Note: the PDK is modified. The flow below ran on ASAP7 with modified .lib files, in which the cells' delays, pin capacitances and power were randomly rescaled. The results are therefore not those of the original ASAP7. The other PDK files (.lef, .gds, wire RC) are unchanged.

$ cat src/rtl/cpu_pkg.sv
// Shared definitions for the 4-bit fetch/execute controller.
// Holds the opcode map, flag bit positions, instruction field slices and the
// controller state type. Imported by alu_ctrl and reg_file_4x4.
package cpu_pkg;

  // Opcodes, instruction bits [11:8]
  localparam logic [3:0] OP_NOP  = 4'h0;
  localparam logic [3:0] OP_ADD  = 4'h1;
  localparam logic [3:0] OP_MUL  = 4'h2;
  localparam logic [3:0] OP_CMP  = 4'h3;
  localparam logic [3:0] OP_RSH  = 4'h4;
  localparam logic [3:0] OP_LSH  = 4'h5;
  localparam logic [3:0] OP_LDI  = 4'h6;
  localparam logic [3:0] OP_JMP  = 4'h8;
  localparam logic [3:0] OP_JE   = 4'h9;
  localparam logic [3:0] OP_JG   = 4'hA;
  localparam logic [3:0] OP_JL   = 4'hB;
  localparam logic [3:0] OP_HALT = 4'hF;

  // Flag bit positions, shared by alu_eflags and the flags register
  localparam int unsigned FL_C = 0;
  localparam int unsigned FL_V = 1;
  localparam int unsigned FL_N = 2;
  localparam int unsigned FL_Z = 3;

  // Instruction layout: [11:8] opcode, [7:6] rd, [5:4] rs, [3:0] imm4
  localparam int unsigned INSTR_W = 12;
  localparam int unsigned OPC_MSB = 11;
  localparam int unsigned OPC_LSB = 8;
  localparam int unsigned RD_MSB  = 7;
  localparam int unsigned RD_LSB  = 6;
  localparam int unsigned RS_MSB  = 5;
  localparam int unsigned RS_LSB  = 4;
  localparam int unsigned IMM_MSB = 3;
  localparam int unsigned IMM_LSB = 0;

  typedef enum logic [1:0] {
    StIdle,
    StFetch,
    StExec,
    StHalt
  } ctrl_state_t;

  // Opcodes that are forwarded to the ALU; everything else presents OP_NOP.
  function automatic logic is_alu_op(input logic [3:0] op);
    return (op == OP_ADD) || (op == OP_MUL) || (op == OP_CMP) ||
           (op == OP_RSH) || (op == OP_LSH);
  endfunction

endpackage

$ cat src/rtl/reg_file_4x4.sv
// Four 4-bit architectural registers.
// Ports:
//   clk_i, rst_ni        clock and synchronous active-low clear
//   we_i/waddr_i/wdata_i synchronous write port
//   raddr_a_i/rdata_a_o  combinational read port A
//   raddr_b_i/rdata_b_o  combinational read port B
//   dbg_sel_i/dbg_data_o combinational debug read port
module reg_file_4x4
  import cpu_pkg::*;
(
  input  logic       clk_i,
  input  logic       rst_ni,
  input  logic       we_i,
  input  logic [1:0] waddr_i,
  input  logic [3:0] wdata_i,
  input  logic [1:0] raddr_a_i,
  output logic [3:0] rdata_a_o,
  input  logic [1:0] raddr_b_i,
  output logic [3:0] rdata_b_o,
  input  logic [1:0] dbg_sel_i,
  output logic [3:0] dbg_data_o
);

  logic [3:0] regs_q [4];

  always_ff @(posedge clk_i) begin
    if (!rst_ni) begin
      for (int i = 0; i < 4; i++) begin
        regs_q[i] <= '0;
      end
    end else if (we_i) begin
      regs_q[waddr_i] <= wdata_i;
    end
  end

  assign rdata_a_o  = regs_q[raddr_a_i];
  assign rdata_b_o  = regs_q[raddr_b_i];
  assign dbg_data_o = regs_q[dbg_sel_i];

endmodule

$ cat src/rtl/alu_ctrl.sv
// Fetch/execute controller that sequences an external 4-bit ALU into a
// minimal processor core. Each instruction takes one FETCH phase (stretched
// until imem_valid) and exactly one EXEC cycle.
// Ports:
//   clk, rst_n             clock, synchronous active-low reset
//   start                  begin execution at pc 0 from IDLE or HALT
//   imem_req/addr/valid/rdata  instruction fetch handshake
//   alu_opcode/op1/op2     ALU inputs, driven only during EXEC
//   alu_dout/alu_eflags    ALU result and flags
//   flags, pc              architectural flags and program counter
//   busy, halted           FETCH/EXEC and HALT status
//   dbg_sel/dbg_data       combinational register-file read for debug
module alu_ctrl
  import cpu_pkg::*;
#(
  parameter int unsigned PC_W            = 4,
  parameter bit          HALT_ON_ILLEGAL = 1'b0
) (
  input  logic                clk,
  input  logic                rst_n,
  input  logic                start,
  output logic                imem_req,
  output logic [PC_W-1:0]     imem_addr,
  input  logic                imem_valid,
  input  logic [INSTR_W-1:0]  imem_rdata,
  output logic [3:0]          alu_opcode,
  output logic [3:0]          alu_op1,
  output logic [3:0]          alu_op2,
  input  logic [3:0]          alu_dout,
  input  logic [3:0]          alu_eflags,
  output logic [3:0]          flags,
  output logic [PC_W-1:0]     pc,
  output logic                busy,
  output logic                halted,
  input  logic [1:0]          dbg_sel,
  output logic [3:0]          dbg_data
);

  ctrl_state_t        state_q, state_d;
  logic [PC_W-1:0]    pc_q, pc_d;
  logic [INSTR_W-1:0] instr_q, instr_d;
  logic [3:0]         flags_q, flags_d;

  logic [3:0] opc;
  logic [1:0] rd_idx, rs_idx;
  logic [3:0] imm4;
  logic [3:0] rd_data, rs_data;
  logic       rf_we;
  logic [3:0] rf_wdata;
  logic [PC_W-1:0] pc_inc, pc_target;

  assign opc    = instr_q[OPC_MSB:OPC_LSB];
  assign rd_idx = instr_q[RD_MSB:RD_LSB];
  assign rs_idx = instr_q[RS_MSB:RS_LSB];
  assign imm4   = instr_q[IMM_MSB:IMM_LSB];

  // Wraps modulo 2**PC_W by natural overflow.
  assign pc_inc    = pc_q + PC_W'(1);
  assign pc_target = PC_W'(imm4);

  reg_file_4x4 u_rf (
    .clk_i      (clk),
    .rst_ni     (rst_n),
    .we_i       (rf_we),
    .waddr_i    (rd_idx),
    .wdata_i    (rf_wdata),
    .raddr_a_i  (rd_idx),
    .rdata_a_o  (rd_data),
    .raddr_b_i  (rs_idx),
    .rdata_b_o  (rs_data),
    .dbg_sel_i  (dbg_sel),
    .dbg_data_o (dbg_data)
  );

  always_ff @(posedge clk) begin
    if (!rst_n) begin
      state_q <= StIdle;
      pc_q    <= '0;
      instr_q <= '0;
      flags_q <= '0;
    end else begin
      state_q <= state_d;
      pc_q    <= pc_d;
      instr_q <= instr_d;
      flags_q <= flags_d;
    end
  end

  always_comb begin
    state_d    = state_q;
    pc_d       = pc_q;
    instr_d    = instr_q;
    flags_d    = flags_q;
    rf_we      = 1'b0;
    rf_wdata   = alu_dout;
    imem_req   = 1'b0;
    alu_opcode = OP_NOP;
    alu_op1    = '0;
    alu_op2    = '0;
    busy       = 1'b0;
    halted     = 1'b0;

    unique case (state_q)
      StIdle: begin
        if (start) begin
          state_d = StFetch;
          pc_d    = '0;
        end
      end

      StFetch: begin
        busy     = 1'b1;
        imem_req = 1'b1;
        if (imem_valid) begin
          instr_d = imem_rdata;
          state_d = StExec;
        end
      end

      StExec: begin
        busy    = 1'b1;
        alu_op1 = rd_data;
        alu_op2 = rs_data;
        if (is_alu_op(opc)) begin
          alu_opcode = opc;
        end
        state_d = StFetch;
        pc_d    = pc_inc;
        case (opc)
          OP_NOP: ;
          OP_ADD: begin
            rf_we   = 1'b1;
            flags_d = alu_eflags;
          end
          OP_MUL, OP_RSH, OP_LSH: rf_we = 1'b1;
          OP_CMP: flags_d = alu_eflags;
          OP_LDI: begin
            rf_we    = 1'b1;
            rf_wdata = imm4;
          end
          // Conditional jumps test the stored flags, never the live ALU flags.
          OP_JMP: pc_d = pc_target;
          OP_JE:  if (flags_q[FL_Z]) pc_d = pc_target;
          OP_JG:  if (!flags_q[FL_Z] && !flags_q[FL_N]) pc_d = pc_target;
          OP_JL:  if (flags_q[FL_N]) pc_d = pc_target;
          OP_HALT: begin
            state_d = StHalt;
            pc_d    = pc_q;
          end
          default: begin
            if (HALT_ON_ILLEGAL) begin
              state_d = StHalt;
              pc_d    = pc_q;
            end
          end
        endcase
      end

      StHalt: begin
        halted = 1'b1;
        if (start) begin
          state_d = StFetch;
          pc_d    = '0;
        end
      end

      default: state_d = StIdle;
    endcase
  end

  assign imem_addr = pc_q;
  assign pc        = pc_q;
  assign flags     = flags_q;

endmodule
$ cat config.mk
export PLATFORM = asap7
export DESIGN_NAME = alu_ctrl
export DESIGN_NICKNAME = d
export VERILOG_FILES = /design/src/rtl/cpu_pkg.sv /design/src/rtl/reg_file_4x4.sv /design/src/rtl/alu_ctrl.sv
export SDC_FILE = /design/constraint.sdc
export NUM_CORES = 1
export LEC_CHECK = 0
export BC_NLDM_LIB_FILES = /design/modified/asap7sc7p5t_AO_RVT_FF_nldm_211120.lib /design/modified/asap7sc7p5t_INVBUF_RVT_FF_nldm_220122.lib /design/modified/asap7sc7p5t_OA_RVT_FF_nldm_211120.lib /design/modified/asap7sc7p5t_SIMPLE_RVT_FF_nldm_211120.lib /design/modified/asap7sc7p5t_SEQ_RVT_FF_nldm_220123.lib
export BUFFER_PORTS_ARGS = -buffer_cell BUFx2_ASAP7_75t_R
export CORE_UTILIZATION = 56
export CORNER = BC
export CTS_CLUSTER_DIAMETER = 25
export CTS_CLUSTER_SIZE = 16
export DETAILED_ROUTE_END_ITERATION = 16
export GPL_TIMING_DRIVEN = 0
export PLACE_DENSITY_LB_ADDON = 0.08
export REMOVE_ABC_BUFFERS = 1
export SLEW_MARGIN = 20
export SYNTH_ARGS = -nofsm -noshare
export SYNTH_HDL_FRONTEND = slang
export SYNTH_HIERARCHICAL = 1
export SYNTH_MINIMUM_KEEP_SIZE = 0
export SYNTH_SLANG_ARGS = --single-unit
$ cat constraint.sdc
# times in ps, capacitances in fF
create_clock -name clk -period 216 [get_ports clk]
set_input_delay 43.2 -clock clk [delete_from_list [all_inputs] [get_ports clk]]
set_output_delay 43.2 -clock clk [all_outputs]
set_load 0.5 [all_outputs]
$ cat asap7_excerpts/config.mk
# Excerpt of asap7/config.mk
# The design's config.mk overrides what is set with ?=.
export DONT_USE_CELLS          = *x1p*_ASAP7* *xp*_ASAP7*
export DONT_USE_CELLS          += SDF* ICG*
export PLACE_DENSITY ?= 0.60
export MIN_ROUTING_LAYER       ?= M2
export MIN_CLK_ROUTING_LAYER   ?= M4
export MAX_ROUTING_LAYER       ?= M7
$ cat asap7_excerpts/tech.lef
# Excerpt of asap7/lef/asap7_tech_1x_201209.lef
LAYER M2
  TYPE ROUTING ;
  DIRECTION HORIZONTAL ;
  WIDTH 0.018 ;
  PITCH 0.045 0.036 ;
END M2
LAYER M3
  TYPE ROUTING ;
  DIRECTION VERTICAL ;
  PITCH 0.036 ;
  WIDTH 0.018 ;
END M3
LAYER M4
  TYPE ROUTING ;
  DIRECTION HORIZONTAL ;
  PITCH 0.048 ;
  WIDTH 0.024 ;
END M4
LAYER M5
  TYPE ROUTING ;
  DIRECTION VERTICAL ;
  PITCH 0.048 ;
  WIDTH 0.024 ;
END M5
LAYER M6
  TYPE ROUTING ;
  DIRECTION HORIZONTAL ;
  PITCH 0.064 ;
  WIDTH 0.032 ;
END M6
LAYER M7
  TYPE ROUTING ;
  DIRECTION VERTICAL ;
  PITCH 0.064 ;
  WIDTH 0.032 ;
  TYPE ROUTING ;
  DIRECTION VERTICAL ;
END M7
# Excerpt of asap7/lef/asap7sc7p5t_28_R_1x_220121a.lef
SITE asap7sc7p5t
  CLASS CORE ;
  SIZE 0.054 BY 0.270 ;
END asap7sc7p5t
$ cat asap7_excerpts/setRC.tcl
# Excerpt of asap7/setRC.tcl
# Resistance in kohm and capacitance in fF, per um of wire. Final timing uses extracted values instead.
set_layer_rc -layer M2 -resistance 4.62311E-02 -capacitance 1.84542E-01
set_layer_rc -layer M3 -resistance 3.63251E-02 -capacitance 1.53955E-01
set_layer_rc -layer M4 -resistance 2.03083E-02 -capacitance 1.89434E-01
set_layer_rc -layer M5 -resistance 1.93005E-02 -capacitance 1.71593E-01
set_layer_rc -layer M6 -resistance 1.18619E-02 -capacitance 1.76146E-01
set_layer_rc -layer M7 -resistance 1.25311E-02 -capacitance 1.47030E-01
set_wire_rc -signal -resistance 3.23151E-02 -capacitance 1.73323E-01
set_wire_rc -clock -resistance 5.13971E-02 -capacitance 1.44549E-01
$ cat asap7_excerpts/modified/cells.lib
/* modified .lib: these are not the original PDK's values */
/* Excerpt of the modified library that the flow read. Cells: for some kinds of gate, the type with
   the most total area after synthesis of the first run. It also covers part of the worst setup path
   after layout of the first run. Delay tables are given for some arcs of that path, cut to the rows
   and columns near its slews and loads. Where several tables fit an arc's edges, the slowest sets
   its delay; tables that set no delay on this path are left out. Further tables are examples, with
   their first few index points only. All files have the units and conditions of the first. Other
   cells, attributes and tables are omitted. */
/* /design/modified/asap7sc7p5t_AO_RVT_FF_nldm_211120.lib (modified) */
library (asap7sc7p5t_AO_RVT_FF_nldm_211120) {
  delay_model : table_lookup;
  capacitive_load_unit (1,ff);
  leakage_power_unit : "1pW";
  time_unit : "1ps";
  voltage_unit : "1V";
  input_threshold_pct_fall : 50;
  input_threshold_pct_rise : 50;
  nom_voltage : 0.77;
  output_threshold_pct_fall : 50;
  output_threshold_pct_rise : 50;
  slew_lower_threshold_pct_fall : 10;
  slew_lower_threshold_pct_rise : 10;
  slew_upper_threshold_pct_fall : 90;
  slew_upper_threshold_pct_rise : 90;
  lu_table_template (delay_template_7x7_x1) {
    variable_1 : input_net_transition;
    variable_2 : total_output_net_capacitance;
  }
  power_lut_template (power_template_7x7_x1) {
    variable_1 : input_transition_time;
    variable_2 : total_output_net_capacitance;
  }
  cell (AO21x1_ASAP7_75t_R) {
    area : 0.08748;
    leakage_power () {
      value : 65.6121;
    }
    pin (Y) {
      direction : output;
      function : "(A1 * A2) + (B)";
      max_capacitance : 46.08;
      timing () {
        related_pin : "A1";
        timing_sense : positive_unate;
        timing_type : combinational;
        cell_rise (delay_template_7x7_x1) {
          index_1 ("5, 10");
          index_2 ("0.72, 1.44, 2.88");
          values ( \
            "8.4908, 10.0572, 12.8628", \
            "9.09537, 10.6643, 13.4662" \
          );
        }
      }
      internal_power () {
        related_pin : "B";
        when : "(!A1 * !A2)";
        rise_power (power_template_7x7_x1) {
          index_1 ("5, 10, 20");
          index_2 ("0.72, 1.44, 2.88");
          values ( \
            "0.112107, 0.117381, 0.121954", \
            "0.106724, 0.111064, 0.115798", \
            "0.103572, 0.107506, 0.112505" \
          );
        }
      }
    }
    pin (A1) {
      direction : input;
      capacitance : 0.582808;
    }
    pin (A2) {
      direction : input;
      capacitance : 0.596123;
    }
    pin (B) {
      direction : input;
      capacitance : 0.596395;
    }
  }
}
/* /design/modified/asap7sc7p5t_INVBUF_RVT_FF_nldm_220122.lib (modified) */
library (asap7sc7p5t_INVBUF_RVT_FF_nldm_211120) {
  lu_table_template (delay_template_7x7_x1) {
    variable_1 : input_net_transition;
    variable_2 : total_output_net_capacitance;
  }
  cell (BUFx2_ASAP7_75t_R) {
    area : 0.0729;
    leakage_power () {
      value : 35.6612;
    }
    pin (Y) {
      direction : output;
      function : "A";
      max_capacitance : 92.16;
      timing () {
        related_pin : "A";
        timing_sense : positive_unate;
        timing_type : combinational;
        cell_rise (delay_template_7x7_x1) {
          index_1 ("5, 10");
          index_2 ("1.44, 2.88");
          values ( \
            "10.1381, 11.9652", \
            "11.3563, 13.1787" \
          );
        }
      }
    }
    pin (A) {
      direction : input;
      capacitance : 0.427011;
    }
  }
  cell (INVx1_ASAP7_75t_R) {
    area : 0.04374;
    leakage_power () {
      value : 16.9604;
    }
    pin (Y) {
      direction : output;
      function : "!A";
      max_capacitance : 46.08;
      timing () {
        related_pin : "A";
        timing_sense : negative_unate;
        timing_type : combinational;
        cell_rise (delay_template_7x7_x1) {
          index_1 ("20, 40, 80");
          index_2 ("2.88, 5.76, 11.52");
          values ( \
            "17.521, 25.8089, 42.1958", \
            "23.3704, 33.3634, 50.01", \
            "31.4585, 44.9116, 65.0659" \
          );
        }
      }
    }
    pin (A) {
      direction : input;
      capacitance : 0.55381;
    }
  }
}
/* /design/modified/asap7sc7p5t_OA_RVT_FF_nldm_211120.lib (modified) */
library (asap7sc7p5t_OA_RVT_FF_nldm_211120) {
  lu_table_template (delay_template_7x7_x1) {
    variable_1 : input_net_transition;
    variable_2 : total_output_net_capacitance;
  }
  power_lut_template (power_template_7x7_x1) {
    variable_1 : input_transition_time;
    variable_2 : total_output_net_capacitance;
  }
  cell (OA211x2_ASAP7_75t_R) {
    area : 0.11664;
    leakage_power () {
      value : 75.8103;
    }
    pin (Y) {
      direction : output;
      function : "(A1 * B * C) + (A2 * B * C)";
      max_capacitance : 92.16;
      timing () {
        related_pin : "B";
        timing_sense : positive_unate;
        timing_type : combinational;
        when : "(A1 * !A2 * C)";
        cell_rise (delay_template_7x7_x1) {
          index_1 ("10, 20");
          index_2 ("1.44, 2.88, 5.76");
          values ( \
            "20.7947, 23.6387, 28.3697", \
            "22.9084, 25.753, 30.48" \
          );
        }
      }
      internal_power () {
        related_pin : "C";
        when : "(!A1 * A2 * B)";
        rise_power (power_template_7x7_x1) {
          index_1 ("5, 10, 20");
          index_2 ("1.44, 2.88");
          values ( \
            "0.176566, 0.181182", \
            "0.174928, 0.179388", \
            "0.172896, 0.176664" \
          );
        }
      }
    }
    pin (A1) {
      direction : input;
      capacitance : 0.454579;
    }
    pin (A2) {
      direction : input;
      capacitance : 0.479152;
    }
    pin (B) {
      direction : input;
      capacitance : 0.367094;
    }
    pin (C) {
      direction : input;
      capacitance : 0.375699;
    }
  }
}
/* /design/modified/asap7sc7p5t_SIMPLE_RVT_FF_nldm_211120.lib (modified) */
library (asap7sc7p5t_SIMPLE_RVT_FF_nldm_250407) {
  lu_table_template (delay_template_7x7) {
    variable_1 : input_net_transition;
    variable_2 : total_output_net_capacitance;
  }
  cell (AND2x2_ASAP7_75t_R) {
    area : 0.08748;
    cell_leakage_power : 36.5558;
    leakage_power () {
      value : 36.5558;
    }
    pin (Y) {
      direction : output;
      function : "(A * B)";
      max_capacitance : 92.16;
    }
    pin (A) {
      direction : input;
      capacitance : 0.401524;
    }
    pin (B) {
      direction : input;
      capacitance : 0.409678;
    }
  }
  cell (AND3x1_ASAP7_75t_R) {
    area : 0.08748;
    pin (Y) {
      direction : output;
      function : "(A * B * C)";
      max_capacitance : 46.08;
      timing () {
        related_pin : "B";
        timing_sense : positive_unate;
        timing_type : combinational;
        cell_rise (delay_template_7x7) {
          index_1 ("20, 40, 80, 160");
          index_2 ("1.44, 2.88");
          values ( \
            "16.1992, 19.4567", \
            "18.2218, 21.5538", \
            "21.1463, 24.5082", \
            "25.3203, 28.8189" \
          );
        }
      }
    }
    pin (A) {
      direction : input;
      capacitance : 0.463859;
    }
    pin (B) {
      direction : input;
      capacitance : 0.434837;
    }
    pin (C) {
      direction : input;
      capacitance : 0.458246;
    }
  }
  cell (NAND2x1_ASAP7_75t_R) {
    area : 0.08748;
    cell_leakage_power : 30.6696;
    leakage_power () {
      value : 30.6696;
    }
    pin (Y) {
      direction : output;
      function : "(!A) + (!B)";
      max_capacitance : 46.08;
      timing () {
        related_pin : "A";
        timing_sense : negative_unate;
        timing_type : combinational;
        cell_rise (delay_template_7x7) {
          index_1 ("5, 10");
          index_2 ("0.72, 1.44, 2.88");
          values ( \
            "8.29779, 10.4402, 14.6048", \
            "10.0516, 12.2068, 16.3997" \
          );
        }
      }
    }
    pin (A) {
      direction : input;
      capacitance : 0.744496;
    }
    pin (B) {
      direction : input;
      capacitance : 0.745579;
    }
  }
  cell (NOR2x1_ASAP7_75t_R) {
    area : 0.08748;
    cell_leakage_power : 28.4412;
    leakage_power () {
      value : 28.4412;
    }
    pin (Y) {
      direction : output;
      function : "(!A * !B)";
      max_capacitance : 46.08;
      timing () {
        related_pin : "A";
        timing_sense : negative_unate;
        timing_type : combinational;
        cell_rise (delay_template_7x7) {
          index_1 ("5, 10");
          index_2 ("0.72, 1.44, 2.88");
          values ( \
            "5.62883, 7.19599, 10.2612", \
            "6.63989, 8.25707, 11.3376" \
          );
        }
      }
    }
    pin (A) {
      direction : input;
      capacitance : 0.904235;
    }
    pin (B) {
      direction : input;
      capacitance : 0.916478;
    }
  }
  cell (OR3x1_ASAP7_75t_R) {
    area : 0.08748;
    cell_leakage_power : 36.4034;
    leakage_power () {
      value : 36.4034;
    }
    pin (Y) {
      direction : output;
      function : "(A) + (B) + (C)";
      max_capacitance : 46.08;
      timing () {
        related_pin : "A";
        timing_sense : positive_unate;
        timing_type : combinational;
        cell_rise (delay_template_7x7) {
          index_1 ("5, 10");
          index_2 ("0.72, 1.44");
          values ( \
            "7.98842, 9.65288", \
            "9.11376, 10.7803" \
          );
        }
      }
    }
    pin (A) {
      direction : input;
      capacitance : 0.47066;
    }
    pin (B) {
      direction : input;
      capacitance : 0.441495;
    }
    pin (C) {
      direction : input;
      capacitance : 0.465313;
    }
  }
  cell (TIELOx1_ASAP7_75t_R) {
    area : 0.04374;
    cell_leakage_power : 0.973785;
    leakage_power () {
      value : 0.973785;
    }
    pin (L) {
      direction : output;
      function : "0";
    }
  }
  cell (XNOR2x2_ASAP7_75t_R) {
    area : 0.16038;
    cell_leakage_power : 83.3571;
    leakage_power () {
      value : 83.3571;
    }
    pin (Y) {
      direction : output;
      function : "(A * B) + (!A * !B)";
      max_capacitance : 92.16;
      timing () {
        related_pin : "A";
        timing_sense : non_unate;
        timing_type : combinational;
        cell_rise (delay_template_7x7) {
          index_1 ("5, 10");
          index_2 ("1.44, 2.88, 5.76");
          values ( \
            "23.6382, 26.2231, 30.8638", \
            "24.9554, 27.5464, 32.1824" \
          );
        }
      }
    }
    pin (A) {
      direction : input;
      capacitance : 0.876614;
    }
    pin (B) {
      direction : input;
      capacitance : 0.821615;
    }
  }
}
/* /design/modified/asap7sc7p5t_SEQ_RVT_FF_nldm_220123.lib (modified) */
library (asap7sc7p5t_SEQ_RVT_FF_nldm_220123) {
  lu_table_template (delay_template_7x7) {
    variable_1 : input_net_transition;
    variable_2 : total_output_net_capacitance;
  }
  power_lut_template (passive_power_template_7x1) {
    variable_1 : input_transition_time;
  }
  cell (DFFHQNx1_ASAP7_75t_R) {
    area : 0.2916;
    leakage_power () {
      value : 67.8141;
    }
    pin (QN) {
      direction : output;
      function : "IQN";
      max_capacitance : 46.08;
      timing () {
        related_pin : "CLK";
        timing_sense : non_unate;
        timing_type : rising_edge;
        cell_fall (delay_template_7x7) {
          index_1 ("20, 40");
          index_2 ("2.88, 5.76");
          values ( \
            "39.8503, 47.5601", \
            "43.2606, 50.9703" \
          );
        }
      }
    }
    pin (CLK) {
      direction : input;
      capacitance : 0.51679;
      internal_power () {
        when : "(!D * !QN)";
        fall_power (passive_power_template_7x1) {
          index_1 ("5, 10");
          values ( \
            "0.525555, 0.521313" \
          );
        }
      }
    }
    pin (D) {
      direction : input;
      capacitance : 0.615136;
    }
    ff (IQN,IQNN) {
      clocked_on : "CLK";
      next_state : "!D";
    }
  }
}
# results with the modified .lib
## Word-level counts from Yosys, hierarchy flattened

Memories as Yosys holds them, arrays and structs flattened. A register that Yosys moved wholly into a read port is not among the register bits.
Index checks and enable logic that the tools add are counted.

- Register bits: 22
- Memory bits (writable): 16
- Bits of input ports: 26
- Output and inout port bits: 31
- Logic and storage cells: 73
- Memories kept: 1

- Add/sub/neg operators: 1
- Equal/unequal tests: 17
- Multiplexer cells: 32
- Reductions and logical operators: 18

Memory list:

| memory | words | width | rd ports | clocked after memory_dff | write ports | line | RTL |
|---|---|---|---|---|---|---|---|
| u_rf.regs_q | 4 | 4 | 3 | 2 | 4 | reg_file_4x4.sv:24 | `logic [3:0] regs_q [4];` |

Operators by type and width:

| operator | number |
|---|---|
| $mux 4 | 11 |
| $eq 4x4->1 const B | 5 |
| $pmux 4 s5 | 1 |
| $mux 2 | 8 |
| $eq 4x3->1 const B | 3 |
| $mux 1 | 10 |
| $eq 4x2->1 const B | 2 |
| $pmux 4 s2 | 1 |
| $pmux 2 s3 | 1 |
| $reduce_and 2->1 | 3 |
| $reduce_or 2->1 | 3 |
| $reduce_or 5->1 | 1 |
| $add 4x1->4 const B | 1 |
| $eq 2x2->1 const B | 2 |
| $eq 4x1->1 const B | 1 |
| $logic_or 1x1->1 | 4 |
| $ne 2x2->1 const B | 2 |
| $reduce_or 4->1 | 1 |
| $reduce_and 3->1 | 1 |
| $eq 2x1->1 const B | 1 |
| $logic_not 1->1 | 2 |
| $logic_not 2->1 | 1 |
| $ne 2x1->1 const B | 1 |
| $reduce_bool 2->1 | 1 |
| $logic_and 1x1->1 | 1 |

## Logic depth before layout (Yosys ltp)

Gate-level depths: netlist of the first run.

- Word-level depth: 9
- Mapped depth: 9

## Cells and area by module

The synthesis of the first run kept the hierarchy.

By module, submodules not included:

| module | times used | cells an instance | area an instance (um2) | seq. area each (um2) |
|---|---|---|---|---|
| alu_ctrl | 1 | 179 | 20.106 | 6.415 |
| reg_file_4x4 | 1 | 162 | 18.094 | 4.666 |

## Worst setup path after synthesis of the first run

No wires, ideal clock.

- Kind: reg-to-reg
- Start point: register state_q[0]
- End point: memory u_rf.regs_q[0][0]
- Arrival time: 151.4 ps
- Data required time: 203.0 ps
- Setup slack: 51.6 ps
- Stages on the path, launching flop included: 10
- Period minus slack after synthesis: 164.4 ps
- Cells stage by stage: DFFHQNx1 -> INVx1 -> OR3x1 -> OR4x1 -> BUFx2 -> NOR2x1 -> AO21x1 -> AND2x2 -> AND4x1 -> AO21x1

RTL lines:

| item | line | RTL |
|---|---|---|
| start: declaration | alu_ctrl.sv:39 | `ctrl_state_t state_q, state_d;` |
| start signal: assignment | alu_ctrl.sv:77 | `state_q <= StIdle;` |
| start signal: assignment | alu_ctrl.sv:82 | `state_q <= state_d;` |
| end: declaration | reg_file_4x4.sv:24 |  |

## Final worst setup path of the first run

- Start point: register state_q[1]
- End point: output alu_opcode[0]

- Word-level cells in the longest chain between the ends: 2

RTL lines:

| item | line | RTL |
|---|---|---|
| $eq 2x2->1 | alu_ctrl.sv:103 | `unique case (state_q)` |
| $mux 4 | alu_ctrl.sv:103 |  |
| end: declaration | alu_ctrl.sv:26 | `output logic [3:0] alu_opcode,` |

No other way between the ends.

## The excerpt's cells in the synthesized netlist of the first run

Cells by type:

| cell | number | area (um2) |
|---|---|---|
| DFFHQNx1 | 38 | 11.081 |
| OA211x2 | 37 | 4.316 |
| AO21x1 | 37 | 3.237 |
| BUFx2 | 36 | 2.624 |
| NAND2x1 | 29 | 2.537 |
| NOR2x1 | 23 | 2.012 |
| INVx1 | 43 | 1.881 |
| AND2x2 | 21 | 1.837 |
| AND3x1 | 14 | 1.225 |
| OR3x1 | 6 | 0.525 |
| XNOR2x2 | 2 | 0.321 |
| TIELOx1 | 1 | 0.044 |
| types not in the excerpt (18) | 54 | 6.561 |
| all cells | 341 | 38.200 |

## Slew, load and delay along the final worst setup path of the first run

Extracted parasitics: loads include the wires, and delays are computed at the effective capacitance, not at the whole load.

- Kind: reg-to-output
- Clock arrival at the launching flip-flop: 30.0 ps

Arcs:

| cell | pins | edge in and out | input wire delay (ps) | input transition (ps) | load capacitance (fF) | cell delay (ps) |
|---|---|---|---|---|---|---|
| DFFHQNx1 | CLK->QN | rise->fall | 0.0 | 23.1 | 4.12 | 43.5 |
| INVx1 | A->Y | fall->rise | 0.4 | 27.9 | 8.79 | 36.9 |
| AND3x1 | B->Y | rise->rise | 1.3 | 63.4 | 2.62 | 22.4 |
| OA211x2 | B->Y | rise->rise | 0.5 | 15.8 | 0.68 | 20.5 |
| BUFx2 | A->Y | rise->rise | 0.1 | 8.5 | 0.65 | 10.0 |

- Arrival time: 165.4 ps
- Data required time: 172.8 ps
- Setup slack: 7.4 ps

# results with the modified .lib
==> impl_metrics.ini, run 1 <==
[global_routing]
grt_first_pass_wirelength_um = 1079
first_global_vias = 2456
grt-ovfl-total = 0
globalRouteTotalUtil_pct = 8.162
grt_start_max_net_pins = 44

[clock_network]
cts_max_path_buffers = 2
clock_slew_at_reported_path_ffs_ps = 23
cts.hold.buffers_added = 0
htree_levels = 2
cts-buffers-inserted = 5
numClockSinks = 38
cts_tree = done
worstSkewPairLatency_ps = 30
cts_post_setup_buffers_inserted = 0
cts.root.buffer_cell = BUFx2_ASAP7_75t_R

[timing]
number_of_max_slew_violations_in_the_final_report = 0
tns_ps = 0
setup_viol_count_final = 0
finalHoldViolCount = 0
timing.max_slew.rel_slack_pct = 70.52
finalClockSkew_ps = 3.330
rsz0062_at_grt = no
clock_period_minus_worst_slack_ps = 208.6
timing.final.crit_share_pct = 96.60
worstMarginPinSlew_ps = 94.34
fmaxAchievable_ghz = 4.793

[worst_setup_path]
data_arrival_at_the_endpoint_of_the_critical_path_ps = 165
critical_path_rt_ps = 173
crit_path_end_kind = primary output
setup.worst_path.start_class = flip-flop
critPathKind = reg -> out
worstPathMaxFanout = 14
worstReg2RegStart = state_q[0]
ff2ff_path_depth = 8
timing.critical_path.from = state_q[1]

[route]
routed_wire_length_per_instance_um = 1.637
via_count_normalized_by_instance_count = 6.575
wl_m3_um = 288
detail_route.drc_violations = 0
detail_route.first_pass.iterations = 4
dr.max_layer_used = M5
drt_first_iter_violations = 74
m4WireLength_um = 63
m2Wirelength_um = 296
vias = 2735
postRouteAntennaNets = 0
routed_wl_um = 681

[synth]
synthArstFlopShare_pct = 0
ys_seq_area_share_pct = 29.01
synth_cells = 341
synth.yosys.warnings = 33
ys_seq_elements = 38
synthesis.area_per_instance_sq_um = 0.1120
synth.cell_area_sq_um = 38.20
synth.lib_cells_used.distinct = 30
synthFlopType = DFFHQNx1_ASAP7_75t_R

[pwr]
peakVddDrop_uv = 3085
p_per_area_nw_per_um2 = 10250
power_mw = 0.4099
power.leakage_nw = 14.77

[floorplanning]
core-area_sq_um = 66.48
chipHeight_um = 10.26
die_extent_in_x_um = 10.26
effective_utilization_at_floorplan_pct = 57.46
floorplan_row_count = 30
design.portCount = 57
floorplan.die_area_sq_um = 105.2

[flow_run]
drv.max_cap_violation_count = 0

[placed_design]
placed_cells = 408
port_buffers = 55
hpwlAfterDp_um = 508.2
place.gp.congestion = 0.5616

[hold_path]
hp-class = in -> reg
hold_start = imem_valid
worst_hold_path.num_cells = 4

[run_status]
outcome = completed

[cells_and_area]
final_layout_net_count = 381
n_antenna_cell = 0
fillerInstances = 377
drive_above_1_share_pct = 42.42
area.growth.synth_to_final_pct = 4.693
fin_cells = 416
## state kept, by name, indices dropped and copies added, names as in the netlist
register and flops:
flags 4, imem_addr 4, instr_q 12, state_q 2
u_rf/regs_q 16
## cells by family after synthesis
| kind of cell | Yosys count | synth area share [%] |
|---|---|---|
| other | 1 | 0.1145 |
| and+or+nand+nor | 110 | 26.07 |
| AOI/OAI and AO/OA | 98 | 26.76 |
| buffers and inverters | 92 | 17.21 |
| DFF | 38 | 29.01 |
| xor gates and xnor gates | 2 | 0.8397 |
## cells in the mapped netlist, types with 2 or more instances
| library cell | instances | share of area, % |
|---|---|---|
| NOR2x1_ASAP7_75t_R | 23 | 5.3 |
| AO21x2_ASAP7_75t_R | 10 | 2.7 |
| XNOR2x2_ASAP7_75t_R | 2 | 0.84 |
| AND3x1_ASAP7_75t_R | 14 | 3.2 |
| AO32x1_ASAP7_75t_R | 2 | 0.61 |
| INVx1_ASAP7_75t_R | 43 | 4.9 |
| NAND2x1_ASAP7_75t_R | 29 | 6.6 |
| BUFx6f_ASAP7_75t_R | 7 | 2.7 |
| NAND2x2_ASAP7_75t_R | 2 | 0.76 |
| OR3x1_ASAP7_75t_R | 6 | 1.4 |
| OAI21x1_ASAP7_75t_R | 2 | 0.61 |
| OA21x2_ASAP7_75t_R | 6 | 1.6 |
| DFFHQNx1_ASAP7_75t_R | 38 | 29 |
| AND2x2_ASAP7_75t_R | 21 | 4.8 |
| OR4x1_ASAP7_75t_R | 2 | 0.53 |
| BUFx12f_ASAP7_75t_R | 3 | 2.1 |
| AND4x1_ASAP7_75t_R | 8 | 2.1 |
| BUFx2_ASAP7_75t_R | 36 | 6.9 |
| OR2x2_ASAP7_75t_R | 4 | 0.92 |
| AO21x1_ASAP7_75t_R | 37 | 8.5 |
| OA211x2_ASAP7_75t_R | 37 | 11 |
## layout by cell type, fill, tap and decap left out, types with 3 or more instances in the layout
cell / instances
AND2x2_ASAP7_75t_R: 21
AND3x1_ASAP7_75t_R: 14
AND4x1_ASAP7_75t_R: 8
AO21x1_ASAP7_75t_R: 37
AO21x2_ASAP7_75t_R: 10
BUFx2_ASAP7_75t_R: 60
DFFHQNx1_ASAP7_75t_R: 38
INVx1_ASAP7_75t_R: 40
INVx2_ASAP7_75t_R: 3
NAND2x1_ASAP7_75t_R: 29
NOR2x1_ASAP7_75t_R: 23
OA211x2_ASAP7_75t_R: 37
OA21x2_ASAP7_75t_R: 6
OR2x2_ASAP7_75t_R: 4
OR3x1_ASAP7_75t_R: 6
## per-layer routing
layer | global-route usage, % | vias up
M3 | 14.22 | 162
M1 | - | 1142
M2 | 19.49 | 1396
M4 | 3.185 | 35
M6 | 0 | 0
M7 | 0 | -
M5 | 3.273 | 0
## per-stage QoR
step           area [sq um]  util, %  worst slack, ps  hold WS [ps]
3_5_place_dp          39.32    59.14            16.87         42.24
3_3_place_gp          39.32    59.14            15.79         42.09
5_1_grt               39.99    60.15            1.541         27.62
4_1_cts               39.96    60.11            3.441         28.87
2_1_floorplan         33.56        -            34.78         39.81
6_report              39.99    60.15            7.350         29.44
## worst paths after layout
check	to	slack, ps
worst max-delay path	alu_opcode[0]	7
worst max register to register	u_rf/regs_q[0][1]	13
worst min-delay path	state_q[1]	29
worst min register to register	imem_addr[3]	43
## report_power, final
group,leakage [nW],switching (mW),internal (mW)
Sequential,2.81,0.0118,0.199
Combinational,11.8,0.0462,0.0359
Clock,0.174,0.0926,0.0242
## repair_timing
action | in CTS | in global routing
endpoints found under the setup margin | 8 | 4
endpoints found under the hold margin | 0 | 0
gates resized for setup | 3 | 2
pin swaps | 0 | 0
## area by class of cell
class	count	area, sq um	area share, %
tie cells	1	0.04374	0.1094
multi-input cells	210	20.50	51.26
clock inverters	3	0.2333	0.5833
flip-flops and latches	38	11.08	27.71
repair buffers	55	4.010	10.03
clock buffers	5	0.3645	0.9114
inverters	44	2.012	5.031
well taps	60	1.750	4.375
## critical path, stage by stage (launching register included)
cell and delay (ps):
DFFHQNx1_ASAP7_75t_R 43, INVx1_ASAP7_75t_R 37, AND3x1_ASAP7_75t_R 22, OA211x2_ASAP7_75t_R 21, BUFx2_ASAP7_75t_R 10
Power figures use the tool's default switching activity.
==> run 2: changes to the inputs <==
--- a/config.mk
+++ b/config.mk
@@ -7,7 +7,7 @@
 export LEC_CHECK = 0
 export BC_NLDM_LIB_FILES = /design/modified/asap7sc7p5t_AO_RVT_FF_nldm_211120.lib /design/modified/asap7sc7p5t_INVBUF_RVT_FF_nldm_220122.lib /design/modified/asap7sc7p5t_OA_RVT_FF_nldm_211120.lib /design/modified/asap7sc7p5t_SIMPLE_RVT_FF_nldm_211120.lib /design/modified/asap7sc7p5t_SEQ_RVT_FF_nldm_220123.lib
 export BUFFER_PORTS_ARGS = -buffer_cell BUFx2_ASAP7_75t_R
-export CORE_UTILIZATION = 56
+export CORE_UTILIZATION = 54
 export CORNER = BC
 export CTS_CLUSTER_DIAMETER = 25
 export CTS_CLUSTER_SIZE = 16
# results with the modified .lib
==> run 2 against run 1 <==
Largest power group unchanged. Clock power hardly changed. First-iteration DRC count increased by 26%. Non-clock buffer count unchanged. Register-to-register slack better by 6 ps. Clock skew decreased by 0.33 ps. Setup slack got worse by 1.5 ps. Hold slack better by 0.81 ps. Flip-flop and latch count unchanged. Sequential share of layout area is the same. Die area grew 3.0%. Combinational power about the same.
==> impl_metrics.ini, run 2 (synthesis gave the netlist of run 1 again) <==
[global_routing]
grt_start_max_net_pins = 44
grt_first_pass_wirelength_um = 1084
grt-ovfl-total = 0
first_global_vias = 2358
globalRouteTotalUtil_pct = 7.554

[clock_network]
cts_tree = done
cts.root.buffer_cell = BUFx2_ASAP7_75t_R
worstSkewPairLatency_ps = 29
clock_slew_at_reported_path_ffs_ps = 21
cts-buffers-inserted = 5
cts_post_setup_buffers_inserted = 0
htree_levels = 2
numClockSinks = 38
cts_max_path_buffers = 2

[worst_setup_path]
critical_path.cell_chain = INVx2 -> NAND2x1 -> OA211x2 -> AO21x2 -> AND3x1 -> BUFx2
ff2ff_path_depth = 6
critical_path.reg2reg.endpoint = u_rf/regs_q[3][0]
critical_path_cell_count = 6
critical_path.top_delay_family = buffers and inverters
crit_path_top_delay_cell = DFFHQNx1_ASAP7_75t_R
crit_end = alu_op1[1]
critical_path_rt_ps = 173
worstReg2RegStart = state_q[1]
crit_path_end_kind = primary output
setup.worst_path.start_class = flip-flop
critical_path_buf_inv_count = 2
data_arrival_at_the_endpoint_of_the_critical_path_ps = 167
timing.critical_path.from = instr_q[7]
critical_path_max_stage_delay_ps = 36
worstPathMaxFanout = 21
critPathKind = reg -> out
ff2ff_setup_slack_ps = 20

[floorplanning]
die_extent_in_x_um = 10.41
chipHeight_um = 10.41
design.portCount = 57
core-area_sq_um = 67.80
floorplan.die_area_sq_um = 108.4
floorplan_row_count = 30
effective_utilization_at_floorplan_pct = 56.34

[route]
drt_first_iter_violations = 93
dr.max_layer_used = M5
via_count_normalized_by_instance_count = 6.536
routed_wire_length_per_instance_um = 1.618
m2Wirelength_um = 291
vias = 2719
detail_route.drc_violations = 0
m4WireLength_um = 61
routed_wl_um = 673
postRouteAntennaNets = 0
detail_route.first_pass.iterations = 4
wl_m3_um = 291

[placed_design]
placedInstanceArea_sq_um = 39.32
port_buffers = 55
hpwlAfterDp_um = 505.8
place.gp.congestion = 0.5447

[timing]
fmaxAchievable_ghz = 4.759
finalHoldViolCount = 0
timing.max_slew.rel_slack_pct = 71.31
number_of_max_slew_violations_in_the_final_report = 0
finalClockSkew_ps = 2.998
setup_viol_count_final = 0
rsz0062_at_grt = no
clock_period_minus_worst_slack_ps = 210.1
worstMarginPinSlew_ps = 91.79
timing.final.crit_share_pct = 97.29
tns_ps = 0

[pwr]
p_per_area_nw_per_um2 = 10250
power.leakage_nw = 14.76
peakVddDrop_uv = 2595

[cells_and_area]
total_non_filler_cell_area_in_the_finished_layout_sq_um = 39.99
final_layout_net_count = 381
biggestRegsByFlops = u_rf/regs_q (16), instr_q (12)
mostFrequentLayoutCell = BUFx2_ASAP7_75t_R
registers.top_by_ff_count = u_rf/regs_q
seq_area_sq_um = 11.08
n_antenna_cell = 0
drive_above_1_share_pct = 42.42
area.growth.synth_to_final_pct = 4.693
largest_register_ffs = 16
fillerInstances = 402
layout_common_cells = 60 x BUFx2_ASAP7_75t_R, 40 x INVx1_ASAP7_75t_R, 38 x DFFHQNx1_ASAP7_75t_R
multiInputGateArea_sq_um = 20.50

[run_status]
outcome = completed

[flow_run]
drv.max_cap_violation_count = 0

[hold_path]
hp-class = in -> reg
-- run 2: cell types whose count changed in the layout (fill, tap and decap cells not counted) --
cell	delta
INVx4_ASAP7_75t_R	-2
BUFx5_ASAP7_75t_R	+1
INVx2_ASAP7_75t_R	+1
-- run 2: worst min path at each step --
stage / from / to / slack [ps] / cells after the start
final: imem_valid / state_q[1] / 30 / 4
after global placement: instr_q[2] / imem_addr[2] / 43 / 2
after floorplan: instr_q[2] / imem_addr[2] / 40 / 2
after detailed placement: instr_q[2] / imem_addr[2] / 43 / 2
after CTS: imem_valid / state_q[1] / 30 / 4
after global routing: alu_eflags[1] / flags[1] / 29 / 2
-- run 2: final cells by class --
type / instances / area share, %
clock buffers: 6 / 1.203
tie cells: 1 / 0.1094
inverters: 44 / 4.995
flip-flops and latches: 38 / 27.71
well taps: 60 / 4.375
clock inverters: 2 / 0.3281
repair buffers: 55 / 10.03
multi-input cells: 210 / 51.26
-- run 2: metrics by stage --
stage	cells	hold WS (ps)	util (%)	total power, mW	worst slack [ps]
2_1_floorplan	293	39.81	-	0.2746	34.78
3_3_place_gp	408	42.71	58.00	0.2996	18.23
3_5_place_dp	408	42.75	58.00	0.3000	17.73
4_1_cts	416	29.80	58.97	0.4122	4.257
5_1_grt	416	28.67	58.99	0.4265	0.4024
6_report	416	30.25	58.99	0.4098	5.862
-- run 2: timing repair --
item | 4_1_cts | 5_1_grt
endpoints found under the setup margin | 8 | 4
hold buffers | 0 | 0
gates resized for setup | 3 | 1
-- run 2: worst min-delay path, stage by stage --
cell,delay [ps]
BUFx2_ASAP7_75t_R,9
AO21x1_ASAP7_75t_R,9
NAND2x1_ASAP7_75t_R,6
NOR2x1_ASAP7_75t_R,5
-- run 2: routing by layer --
| metal | GRT usage (%) | up-vias |
|---|---|---|
| M1 | - | 1142 |
| M2 | 18.95 | 1399 |
| M3 | 12.67 | 145 |
| M4 | 2.882 | 33 |
| M5 | 2.767 | 0 |
| M6 | 0 | 0 |
| M7 | 0 | - |
-- run 2: power breakdown --
group | internal [mW] | switching, mW | leakage [nW]
clock network | 0.0304 | 0.0866 | 0.172
logic | 0.0359 | 0.0460 | 11.8
registers | 0.199 | 0.0116 | 2.81
total | 0.266 | 0.144 | 14.8
==> run 3: changes to the inputs <==
--- a/config.mk
+++ b/config.mk
@@ -7,7 +7,7 @@
 export LEC_CHECK = 0
 export BC_NLDM_LIB_FILES = /design/modified/asap7sc7p5t_AO_RVT_FF_nldm_211120.lib /design/modified/asap7sc7p5t_INVBUF_RVT_FF_nldm_220122.lib /design/modified/asap7sc7p5t_OA_RVT_FF_nldm_211120.lib /design/modified/asap7sc7p5t_SIMPLE_RVT_FF_nldm_211120.lib /design/modified/asap7sc7p5t_SEQ_RVT_FF_nldm_220123.lib
 export BUFFER_PORTS_ARGS = -buffer_cell BUFx2_ASAP7_75t_R
-export CORE_UTILIZATION = 54
+export CORE_UTILIZATION = 39
 export CORNER = BC
 export CTS_CLUSTER_DIAMETER = 25
 export CTS_CLUSTER_SIZE = 16
# results with the modified .lib
==> run 3 against run 2 <==
Design area grew 0.95%. Die area increased by 31%. Clock power hardly changed. Power rose by 0.65%. Flip-flop and latch count unchanged.
==> impl_metrics.ini, run 3 (synthesis gave the netlist of run 1 again) <==
[cells_and_area]
n_antenna_cell = 0
registers.top_by_ff_count = u_rf/regs_q
fin_cells = 428
layout_common_cells = 60 x BUFx2_ASAP7_75t_R, 40 x INVx1_ASAP7_75t_R, 38 x DFFHQNx1_ASAP7_75t_R
largest_register_ffs = 16
area.growth.synth_to_final_pct = 5.686
drive_above_1_share_pct = 42.42
biggestRegsByFlops = u_rf/regs_q (16), instr_q (12)
mostFrequentLayoutCell = BUFx2_ASAP7_75t_R
final_layout_net_count = 381

[timing]
finalHoldViolCount = 0
fmaxAchievable_ghz = 4.858
finalClockSkew_ps = 3.218
tns_ps = 0
worstMarginPinSlew_ps = 96.57
timing.final.crit_share_pct = 95.31
number_of_max_slew_violations_in_the_final_report = 0
rsz0062_at_grt = no
clock_period_minus_worst_slack_ps = 205.9
setup_viol_count_final = 0
timing.max_slew.rel_slack_pct = 69.82

[route]
routed_wl_um = 736
via_count_normalized_by_instance_count = 6.313
routed_wire_length_per_instance_um = 1.720
drt_first_iter_violations = 92
detail_route.first_pass.iterations = 3
detail_route.drc_violations = 0
postRouteAntennaNets = 0
vias = 2702

[worst_setup_path]
critical_path_max_stage_delay_ps = 40
crit_path_top_delay_cell = DFFHQNx1_ASAP7_75t_R
data_arrival_at_the_endpoint_of_the_critical_path_ps = 163
critical_path_buf_inv_count = 3
critical_path.cell_chain = INVx4 -> INVx1 -> OA211x2 -> AO21x2 -> AND3x1 -> BUFx2
worstReg2RegStart = state_q[0]
crit_path_end_kind = primary output
critical_path_rt_ps = 173
setup.worst_path.start_class = flip-flop
critical_path.top_delay_family = compound AO/OA/AOI/OAI gates
critPathKind = reg -> out
timing.critical_path.from = instr_q[6]
worstPathMaxFanout = 17

[pwr]
power.leakage_nw = 14.77
p_per_area_nw_per_um2 = 10220
peakVddDrop_uv = 2896

[global_routing]
globalRouteTotalUtil_pct = 6.583
first_global_vias = 2555
grt_start_max_net_pins = 44
grt-ovfl-total = 0
grt_first_pass_wirelength_um = 1186

[floorplanning]
floorplan.die_area_sq_um = 141.5
chipHeight_um = 11.90
floorplan_row_count = 36
design.portCount = 57
effective_utilization_at_floorplan_pct = 39.99
die_extent_in_x_um = 11.90
core-area_sq_um = 95.53

[placed_design]
hpwlAfterDp_um = 544.1
place.gp.congestion = 0.5343
port_buffers = 55
placed_cells = 420

[clock_network]
cts.root.buffer_cell = BUFx2_ASAP7_75t_R
worstSkewPairLatency_ps = 29
clock_slew_at_reported_path_ffs_ps = 21
numClockSinks = 38
cts_max_path_buffers = 2
cts-buffers-inserted = 5
cts_tree = done
cts.hold.buffers_added = 0
htree_levels = 2

[hold_path]
hp-class = in -> reg
hold_start = imem_valid

[run_status]
outcome = completed

[flow_run]
drv.max_cap_violation_count = 0
==> run 3: cell count changes in the layout (fill, tap and decap cells not counted) <==
| cell | before | now |
|---|---|---|
| INVx2_ASAP7_75t_R | 4 | 3 |
| INVx4_ASAP7_75t_R | 0 | 1 |
==> run 3: what timing repair did <==
| item | CTS | global route |
|---|---|---|
| resized for setup | 3 | 3 |
| setup buffers | 0 | 0 |
| hold endpoints to repair | 0 | 0 |
| setup endpoints to repair | 8 | 4 |
==> run 3: cell type report <==
type	instances	area (sq um)
inverters	44	2.027
fillers	572	55.16
clock inverters	2	0.1312
flip-flops and latches	38	11.08
repair buffers	55	4.010
well taps	72	2.100
clock buffers	6	0.4811
tie cells	1	0.04374
multi-input cells	210	20.50
==> run 3: routing by layer <==
metal | wire, um | track usage [%] | share of wire [%]
M2 | 332 | 16.65 | 45
M3 | 320 | 11.92 | 43
M4 | 50 | 2.053 | 6.8
M5 | 32 | 1.677 | 4.3
M6 | 0 | 0 | 0
M7 | 0 | 0 | 0
==> run 3: final timing paths <==
path | endpoint | slack (ps) | depth (start not counted)
setup / recovery | alu_op1[2] | 10 | 6
hold / removal | state_q[1] | 30 | 4
setup reg to reg | u_rf/regs_q[1][0] | 16 | 8
hold reg to reg | imem_addr[2] | 41 | 2
==> run 3: worst register-to-register path, delay by kind of cell (launching register included) <==
| family | cells | stage delay (ps) |
|---|---|---|
| flip-flops | 1 | 57 |
| AO/OA/AOI/OAI | 2 | 17 |
| AND/OR/NAND/NOR | 5 | 95 |
| buffers and inverters | 1 | 24 |
==> run 3: per-stage QoR <==
step	hold WS (ps)	worst slack [ps]	util [%]	power (mW)	instance area (sq um)
3_3_place_gp	41.46	12.77	41.53	0.3013	39.67
4_1_cts	29.67	0.05120	42.22	0.4166	40.33
5_1_grt	28.66	1.241	42.26	0.4321	40.37
2_1_floorplan	39.81	34.78	-	0.2746	33.56
3_5_place_dp	41.04	12.77	41.53	0.3015	39.67
6_report	30.32	10.14	42.26	0.4124	40.37
==> run 3: power by group <==
part	switching, mW	leakage [nW]	internal, mW	total [mW]
registers	0.0118	2.81	0.199	0.211
clock network	0.0886	0.172	0.0304	0.119
logic	0.0463	11.8	0.0360	0.0823
